## src/rtl/board_writer_if.sv

```systemverilog
`timescale 1ns/1ps
`default_nettype none
// ============================================================================
// Module   : board_writer_if
// Brief    : Commit request, renderer read port and status of board_writer.
// Revision : 1.0
// ============================================================================
interface board_writer_if;
    logic        lock_valid;
    logic [3:0]  x1, x2, x3, x4;
    logic [4:0]  y1, y2, y3, y4;
    logic [2:0]  block_type;
    logic        busy;
    logic [3:0]  rd_x;
    logic [4:0]  rd_y;
    logic [2:0]  rd_type;
    logic        done;
    logic [2:0]  lines_cleared;
    logic [13:0] lines_total;
    logic        game_over;

    modport master (
        output lock_valid, x1, x2, x3, x4, y1, y2, y3, y4, block_type, rd_x, rd_y,
        input  busy, rd_type, done, lines_cleared, lines_total, game_over
    );

    modport slave (
        input  lock_valid, x1, x2, x3, x4, y1, y2, y3, y4, block_type, rd_x, rd_y,
        output busy, rd_type, done, lines_cleared, lines_total, game_over
    );
endinterface
`default_nettype wire

```

## src/rtl/board_writer.sv

```systemverilog
`timescale 1ns/1ps
`default_nettype none
// ============================================================================
// Module   : board_writer
// Brief    : Commits a settled piece into the playfield and removes full rows.
// Revision : 1.0
// ============================================================================
module board_writer #(
    parameter int COLS = 10,
    parameter int ROWS = 20
) (
    input  wire            clk,
    input  wire            resetn,
    board_writer_if.slave  bus
);
    typedef enum logic [1:0] {
        S_IDLE  = 2'd0,
        S_WRITE = 2'd1,
        S_SCAN  = 2'd2,
        S_DONE  = 2'd3
    } state_t;

    localparam logic [14:0] c_total_max = 15'd9999;

    state_t      r_state;
    logic [2:0]  r_board [ROWS][COLS];
    logic [3:0]  r_x [4];
    logic [4:0]  r_y [4];
    logic [2:0]  r_type;
    logic [4:0]  r_row;
    logic [2:0]  r_count;
    logic        r_busy;
    logic        r_done;
    logic        r_game_over;
    logic [2:0]  r_lines_cleared;
    logic [13:0] r_lines_total;

    logic [COLS-1:0]      w_nz  [ROWS];
    logic [COLS-1:0]      w_hit [ROWS];
    logic [ROWS-1:0]      w_row_full;
    logic [ROWS*COLS-1:0] w_clash;
    logic                 w_cur_full;
    logic [2:0]           w_rd_type;
    logic [14:0]          w_total_sum;

    // Out-of-range piece cells simply never match any generated cell.
    for (genvar r = 0; r < ROWS; r++) begin : g_row
        localparam logic [4:0] c_row = 5'(r);
        for (genvar c = 0; c < COLS; c++) begin : g_col
            localparam logic [3:0] c_col = 4'(c);
            assign w_nz[r][c]  = |r_board[r][c];
            assign w_hit[r][c] = (r_x[0] == c_col && r_y[0] == c_row) ||
                                 (r_x[1] == c_col && r_y[1] == c_row) ||
                                 (r_x[2] == c_col && r_y[2] == c_row) ||
                                 (r_x[3] == c_col && r_y[3] == c_row);
            assign w_clash[r*COLS+c] = w_hit[r][c] & w_nz[r][c];
        end
        assign w_row_full[r] = &w_nz[r];
    end

    always_comb begin
        w_cur_full = 1'b0;
        w_rd_type  = 3'd0;
        for (int r = 0; r < ROWS; r++) begin
            if (r_row == 5'(r)) begin
                w_cur_full = w_row_full[r];
            end
            for (int c = 0; c < COLS; c++) begin
                if (bus.rd_y == 5'(r) && bus.rd_x == 4'(c)) begin
                    w_rd_type = r_board[r][c];
                end
            end
        end
    end

    assign w_total_sum = {1'b0, r_lines_total} + 15'(r_count);

    always_ff @(posedge clk or negedge resetn) begin
        if (!resetn) begin
            r_state         <= S_IDLE;
            r_type          <= 3'd0;
            r_row           <= 5'd0;
            r_count         <= 3'd0;
            r_busy          <= 1'b0;
            r_done          <= 1'b0;
            r_game_over     <= 1'b0;
            r_lines_cleared <= 3'd0;
            r_lines_total   <= 14'd0;
            for (int i = 0; i < 4; i++) begin
                r_x[i] <= 4'd0;
                r_y[i] <= 5'd0;
            end
            for (int r = 0; r < ROWS; r++) begin
                for (int c = 0; c < COLS; c++) begin
                    r_board[r][c] <= 3'd0;
                end
            end
        end else begin
            r_done <= 1'b0;
            case (r_state)
                S_IDLE: begin
                    if (bus.lock_valid && !r_game_over) begin
                        r_x[0]  <= bus.x1;
                        r_x[1]  <= bus.x2;
                        r_x[2]  <= bus.x3;
                        r_x[3]  <= bus.x4;
                        r_y[0]  <= bus.y1;
                        r_y[1]  <= bus.y2;
                        r_y[2]  <= bus.y3;
                        r_y[3]  <= bus.y4;
                        r_type  <= bus.block_type;
                        r_busy  <= 1'b1;
                        r_state <= S_WRITE;
                    end
                end
                S_WRITE: begin
                    for (int r = 0; r < ROWS; r++) begin
                        for (int c = 0; c < COLS; c++) begin
                            if (w_hit[r][c]) begin
                                r_board[r][c] <= r_type;
                            end
                        end
                    end
                    if (|w_clash) begin
                        r_game_over <= 1'b1;
                    end
                    r_row   <= 5'(ROWS - 1);
                    r_count <= 3'd0;
                    r_state <= S_SCAN;
                end
                S_SCAN: begin
                    // A cleared row keeps the pointer so the row shifted in is re-examined.
                    if (w_cur_full) begin
                        for (int k = 1; k < ROWS; k++) begin
                            if (5'(k) <= r_row) begin
                                r_board[k] <= r_board[k-1];
                            end
                        end
                        for (int c = 0; c < COLS; c++) begin
                            r_board[0][c] <= 3'd0;
                        end
                        r_count <= r_count + 3'd1;
                    end else if (r_row != 5'd0) begin
                        r_row <= r_row - 5'd1;
                    end else begin
                        r_done  <= 1'b1;
                        r_state <= S_DONE;
                    end
                end
                S_DONE: begin
                    r_lines_cleared <= r_count;
                    r_lines_total   <= (w_total_sum >= c_total_max) ? c_total_max[13:0]
                                                                    : w_total_sum[13:0];
                    if (|w_nz[0]) begin
                        r_game_over <= 1'b1;
                    end
                    r_busy  <= 1'b0;
                    r_state <= S_IDLE;
                end
                default: begin
                    r_state <= S_IDLE;
                end
            endcase
        end
    end

    assign bus.busy          = r_busy;
    assign bus.done          = r_done;
    assign bus.rd_type       = w_rd_type;
    assign bus.lines_cleared = r_lines_cleared;
    assign bus.lines_total   = r_lines_total;
    assign bus.game_over     = r_game_over;

endmodule
`default_nettype wire
```

## src/flat_wrapper.sv

```systemverilog
// flat-port wrapper written by rule: the top's interface ports become plain ports
module board_writer_flat 
#(
    parameter int COLS = 10,
    parameter int ROWS = 20
)
  (clk, resetn, bus_lock_valid, bus_x1, bus_x2, bus_x3, bus_x4, bus_y1, bus_y2, bus_y3, bus_y4, bus_block_type, bus_rd_x, bus_rd_y, bus_busy, bus_rd_type, bus_done, bus_lines_cleared, bus_lines_total, bus_game_over);
  board_writer_if bus_i ();
  input  wire clk;
  input  wire resetn;
  input wire logic [$bits(bus_i.lock_valid)-1:0] bus_lock_valid;
  input wire logic [$bits(bus_i.x1)-1:0] bus_x1;
  input wire logic [$bits(bus_i.x2)-1:0] bus_x2;
  input wire logic [$bits(bus_i.x3)-1:0] bus_x3;
  input wire logic [$bits(bus_i.x4)-1:0] bus_x4;
  input wire logic [$bits(bus_i.y1)-1:0] bus_y1;
  input wire logic [$bits(bus_i.y2)-1:0] bus_y2;
  input wire logic [$bits(bus_i.y3)-1:0] bus_y3;
  input wire logic [$bits(bus_i.y4)-1:0] bus_y4;
  input wire logic [$bits(bus_i.block_type)-1:0] bus_block_type;
  input wire logic [$bits(bus_i.rd_x)-1:0] bus_rd_x;
  input wire logic [$bits(bus_i.rd_y)-1:0] bus_rd_y;
  output wire logic [$bits(bus_i.busy)-1:0] bus_busy;
  output wire logic [$bits(bus_i.rd_type)-1:0] bus_rd_type;
  output wire logic [$bits(bus_i.done)-1:0] bus_done;
  output wire logic [$bits(bus_i.lines_cleared)-1:0] bus_lines_cleared;
  output wire logic [$bits(bus_i.lines_total)-1:0] bus_lines_total;
  output wire logic [$bits(bus_i.game_over)-1:0] bus_game_over;
  assign bus_i.lock_valid = bus_lock_valid;
  assign bus_i.x1 = bus_x1;
  assign bus_i.x2 = bus_x2;
  assign bus_i.x3 = bus_x3;
  assign bus_i.x4 = bus_x4;
  assign bus_i.y1 = bus_y1;
  assign bus_i.y2 = bus_y2;
  assign bus_i.y3 = bus_y3;
  assign bus_i.y4 = bus_y4;
  assign bus_i.block_type = bus_block_type;
  assign bus_i.rd_x = bus_rd_x;
  assign bus_i.rd_y = bus_rd_y;
  assign bus_busy = bus_i.busy;
  assign bus_rd_type = bus_i.rd_type;
  assign bus_done = bus_i.done;
  assign bus_lines_cleared = bus_i.lines_cleared;
  assign bus_lines_total = bus_i.lines_total;
  assign bus_game_over = bus_i.game_over;
  board_writer #(.COLS(COLS), .ROWS(ROWS)) u_core (.clk(clk), .resetn(resetn), .bus(bus_i));
endmodule
```

## config.mk

```make
export PLATFORM = ihp-sg13g2
export DESIGN_NAME = board_writer_flat
export DESIGN_NICKNAME = d
export VERILOG_FILES = /design/src/rtl/board_writer_if.sv /design/src/rtl/board_writer.sv /design/src/flat_wrapper.sv
export SDC_FILE = /design/constraint.sdc
export NUM_CORES = 2
export LEC_CHECK = 0
export ABC_AREA = 0
export BUFFER_PORTS_ARGS = -buffer_cell sg13g2_buf_2
export CAP_MARGIN = 10
export CORE_MARGIN = 20
export CORE_UTILIZATION = 45
export CTS_CLUSTER_DIAMETER = 80
export DETAILED_ROUTE_END_ITERATION = 12
export GPL_ROUTABILITY_DRIVEN = 0
export HOLD_SLACK_MARGIN = 0.1
export PLACE_DENSITY = 0.69
export SLEW_MARGIN = 20
export SYNTH_ARGS = -nofsm -noshare
export SYNTH_HDL_FRONTEND = slang
export SYNTH_SLANG_ARGS = --single-unit
export TNS_END_PERCENT = 10
```

## constraint.sdc

```tcl
create_clock -name clk -period 4.64 [get_ports clk]
set_input_delay 0.696 -clock clk [delete_from_list [all_inputs] [get_ports clk]]
set_output_delay 0.696 -clock clk [all_outputs]
set_load 0.05 [all_outputs]
```

Yosys cells after proc, flatten, opt, wreduce, memory -nomap -nowiden
Index checks and enable logic that the tools add are counted.

word-level totals
  register bits = 669
  input bits = 51
  output and inout bits = 23
  logic and storage cells = 3333

cells by class
  $add $sub $neg = 3
  magnitude comparators = 20
  equality and inequality tests = 388
  mux-type cells = 459
  bitwise logic cells = 200
  reduce and logical (&&, ||, !) cells = 2046

operator list
  cell                  number
  $mux W3               401
  $pmux W600 S2         1
  $logic_and A1 B1 Y1   1001
  $reduce_and A4 Y1     190
  $logic_or A1 B1 Y1    600
  $mux W600             1
  $reduce_or A3 Y1      200
  $mux W30              19
  $ne A2 B1 Y1 const B  224
  $eq A5 B4 Y1 const B  48
  $and A1 B1 Y1         200
  $reduce_and A10 Y1    20
  $reduce_or A200 Y1    1
  $eq A5 B3 Y1 const B  24
  $eq A5 B5 Y1 const B  24
  $eq A4 B3 Y1 const B  20
  $eq A5 B2 Y1 const B  12
  $eq A4 B2 Y1 const B  10
  $eq A4 B4 Y1 const B  10
  $le A4 B5 Y1 const A  8
  $reduce_and A3 Y1     13
  $eq A5 B1 Y1 const B  6
  $logic_not A5 Y1      6
  $reduce_or A30 Y1     1
  other kinds (26)      76

Depth between registers and ports, before layout
  depth in word-level cells = 202
  depth in mapped cells = 17
  mapped depth without buffers = 9

Least setup slack after synthesis
OpenSTA, ideal clock, no wires.

  path kind = input to output
  start = input bus_rd_x[0]
  end = output bus_rd_type[1]
  arrival = 2.237 ns
  data required time = 3.944 ns
  setup slack = 1.707 ns
  cell stages on the path = 12
  path buffers = 4
  path through = buf_1 nor2b_1 buf_2 and2_1 buf_2 buf_2 a22oi_1 o21ai_1 a221oi_1 nand3_1 nor4_1 nand4_1

between the ends
  cells in the longest elaborated chain, start to end = 202
  elaborated cells between the ends (all ways) = 410
  those cells by class = eq/ne: 9; mux: 200; reduce/logical: 201

ends and longest elaborated chain
  item                    RTL line            RTL
  start: declaration      flat_wrapper.sv:21  input wire logic [$bits(bus_i.rd_x)-1:0] bus_rd_x;
  $logic_not A4 Y1        board_writer.sv:69  if (bus.rd_y == 5'(r) && bus.rd_x == 4'(c)) begin
  $logic_and A1 B1 Y1     board_writer.sv:69
  $mux W3 (199 in a row)  board_writer.sv:69
  $mux W3 (*)             board_writer.sv:69
  end: declaration        flat_wrapper.sv:24  output wire logic [$bits(bus_i.rd_type)-1:0] bus_rd_type;

Every way passes the cells marked *; elsewhere a longest branch is shown, timed or not.

Worst setup path after layout
  start = input bus_rd_x[2]
  end = output bus_rd_type[1]

Same word-level chain as after synthesis.

==> out/results.ini <==
[timing]
slew_viol_final = 0
totalNegativeSetupSlack_ps = 0
drv_fanout = 1
fin_worst_skew_ps = 73.2
fmax_mhz = 253
fin_crit_ps = 3960
worst_pin_slew_ps = 943
hold_viol = 0
slew_headroom_pct = 62.4
setup_viol_count_final = 0
rsz0062_at_grt = false
finalCritPeriodShare_pct = 85.3

[yosys]
syn-instance-count = 5712
synth.top_cells.by_area = dfrbpq_1 (38%), a22oi_1 (9.6%), mux2_1 (8.9%), a21o_1 (4.3%), a21oi_1 (4.2%)
syn_area_um2 = 86500
yosysTopAreaCell = dfrbpq_1
syn_avg_cell_area_um2 = 15.1
synth_seq_area_share_pct = 37.9
synth_fp_nets = 5763
synth.ff_latch_count = 669
synth.distinct_cells = 36
netlist.area_leader.share_pct = 37.9
yosys_warnings = 1

[outcome]
outcome = finished, violations left
violations = max-fanout violations

[clock_tree]
post-cts-setup-buffers = 0
htreeDepth = 4
path_clk_slew_ps = 20
cts_hold_buf = 0
cts.sinks = 669
post_cts_resized = 0
cts_tree = done
cts_root_buf = buf_16
clk_latency_ps = 420
cts_buffers = 106
clk_path_buf_depth = 3

[routing]
drt-initial-drc-count = 11106
first_pass_iters = 10
ant_nets = 0
wl_um = 371000
routedWlPerCell_um = 64.3
drc = 0
via_per_inst = 9.87
vias = 56888

[pwr]
leakage_nw = 6850
power_density_nw_per_um2 = 379
pwr-share-clk_pct = 16.5
p_sw_mw = 14.0
switching_share_pct = 41.4
peakVddDrop_v = 0.0141
power_frac_seq_pct = 47.1
combPwrFrac_pct = 36.4
p_int_mw = 19.7

[global_route]
grt_pass1_vias = 49724
grt_max_degree = 17
grt_overflow_total = 0
grtUsagemetal2_pct = 37.3
grtUsageTotal_pct = 20.0
metal3_usage_pct = 30.7
grt_pass1_wl_um = 489000
busiest_layer = Metal2
grt_antenna_before_repair = 0
gr-usage-metal4_pct = 10.7

[cells_and_area]
nets = 5800
finalCoreUtilization_pct = 46.7
final.fill_count = 11181
area_delta_synth_final_pct = 2.75
drive_above_1_share_pct = 5.39
n_antenna_cell = 0

[floorplan]
ioPinCount = 74
die_y_um = 478
num_rows = 115
fp.dieW_um = 478
die_area_um2 = 229000
nWellTaps = 0
coreArea_um2 = 191000
start_util_pct = 45.4

[worst_setup_path]
endpoint_kind = output pin
worst_ep_required_time_ps = 3940
crit_arrival_ps = 3260
path_max_fanout = 8
critPathKind = input pin to output pin
cp-start-kind = input pin

[worst_hold_path]
hold_path.class = register to register

[placed_design]
dp_hpwl_um = 304000
port_buffers = 73

[job]
cap_viol_max_count = 0

layout make-up:
type / instances / area [um^2] / area share [%]
clock buffers: 119 / 5330 / 6.00
clock inverters: 6 / 50.8 / 0.0572
inverters: 226 / 1230 / 1.38
multi-input cells: 3935 / 43400 / 48.9
flip-flops and latches: 669 / 32800 / 36.9
repair buffers: 811 / 6050 / 6.81
layout by cell type, fill, tap and decap left out, types with 21 or more instances in the layout:
master    count
a21o_1      296
a21oi_1     403
a221oi_1     43
a22oi_1     767
and2_1      104
and3_1       79
buf_1       723
buf_16      116
buf_2        87
dfrbpq_1    669
inv_1       228
mux2_1      426
nand2_1     157
nand2b_1     84
nand3_1     202
nand4_1      67
nor2_1      212
nor2b_1      55
nor3_1      298
nor3_2       49
nor4_1      244
o21ai_1     257
or2_1        29
or3_1        69
or4_1        21
metal layers:
layer	part of all wire, %	wire, um
Metal5	8.5	31500
Metal3	38	141000
Metal4	22	81800
Metal2	31	116000
flip-flops by register name (all words and copies together), names as in the netlist:
| signal | flops |
|---|---|
| u_core.bus.busy | 1 |
| u_core.r_y | 20 |
| u_core.bus.done | 1 |
| u_core.r_board | 600 |
| u_core.bus.lines_cleared | 3 |
| u_core.r_state | 2 |
| u_core.r_type | 3 |
| u_core.bus.lines_total | 14 |
| u_core.r_x | 16 |
| u_core.r_row | 5 |
| u_core.bus.game_over | 1 |
| u_core.r_count | 3 |
critical path, cell delays in order:
cell	delay [ps]
buf_2	80
nor2b_1	140
and2_1	150
buf_1	260
a22oi_1	170
nand2b_1	100
o21ai_1	150
nor4_1	400
nand4_1	200
nor4_1	290
nand4_1	370
buf_2	230
Yosys cell counts (all sizes together):
library cell    n
nand2b         84
xor2            3
and4            2
or2            29
dfrbpq        669
nor4          246
or4            21
a221oi         43
and3           93
nand2         167
nor2b          55
inv           226
and2          104
mux2          426
nor3          347
nand3b         10
a22oi         767
o21ai         257
a21o          296
nand3         202
buf           882
nand4          67
nor2          228
or3            69
a21oi         412
xnor2           7
kinds of logic (layout without fill, tap and decap cells):
logic type | count (synthesis) | after routing | share of synthesized area, %
XOR/XNOR | 10 | 10 | 0.168
AND/OR/NAND/NOR | 1724 | 1724 | 19.3
multiplexers | 426 | 426 | 8.94
buffers and inverters | 1108 | 1162 | 11.9
AO/OA/AOI/OAI | 1775 | 1775 | 21.8
flip-flops | 669 | 669 | 37.9
path summary, 6_finish.rpt:
check	start	to	slack [ps]	cells after the start
max in group asynchronous	resetn	u_core.r_board[207]$_DFFE_PN0P_	2650	6
setup reg to reg	u_core.r_row[0]$_DFFE_PN0P_	u_core.r_board[297]$_DFFE_PN0P_	900	14
setup / recovery	bus_rd_x[2]	bus_rd_type[1]	680	12
hold reg to reg	u_core.bus.lines_cleared[1]$_DFFE_PN0P_	u_core.bus.lines_cleared[1]$_DFFE_PN0P_	280	2
min in group asynchronous	resetn	u_core.r_board[393]$_DFFE_PN0P_	850	2
hold / removal	u_core.bus.lines_cleared[1]$_DFFE_PN0P_	u_core.bus.lines_cleared[1]$_DFFE_PN0P_	280	2
stage by stage:
stage | cells | hold slack, ps | power (mW) | area, um^2 | worst slack [ps]
after floorplan | 5712 | 284 | 21.7 | 86500 | 1710
after global placement | 5641 | 263 | 26.8 | 83500 | 933
after detailed placement | 5641 | 269 | 26.9 | 83500 | 902
after CTS | 5766 | 274 | 32.5 | 88900 | 898
after global routing | 5766 | 260 | 34.0 | 88900 | 701
final | 5766 | 278 | 33.7 | 88900 | 683
power by group through the flow:
stage	logic, mW	clock network (mW)	registers [mW]
5_1_grt	12.6	5.74	15.7
6_report	12.3	5.58	15.9
2_1_floorplan	9.11	0	12.6
3_3_place_gp	11.3	0	15.5
3_5_place_dp	11.4	0	15.5
4_1_cts	11.5	5.52	15.4
Note: power is estimated with default switching activity, not from simulation.
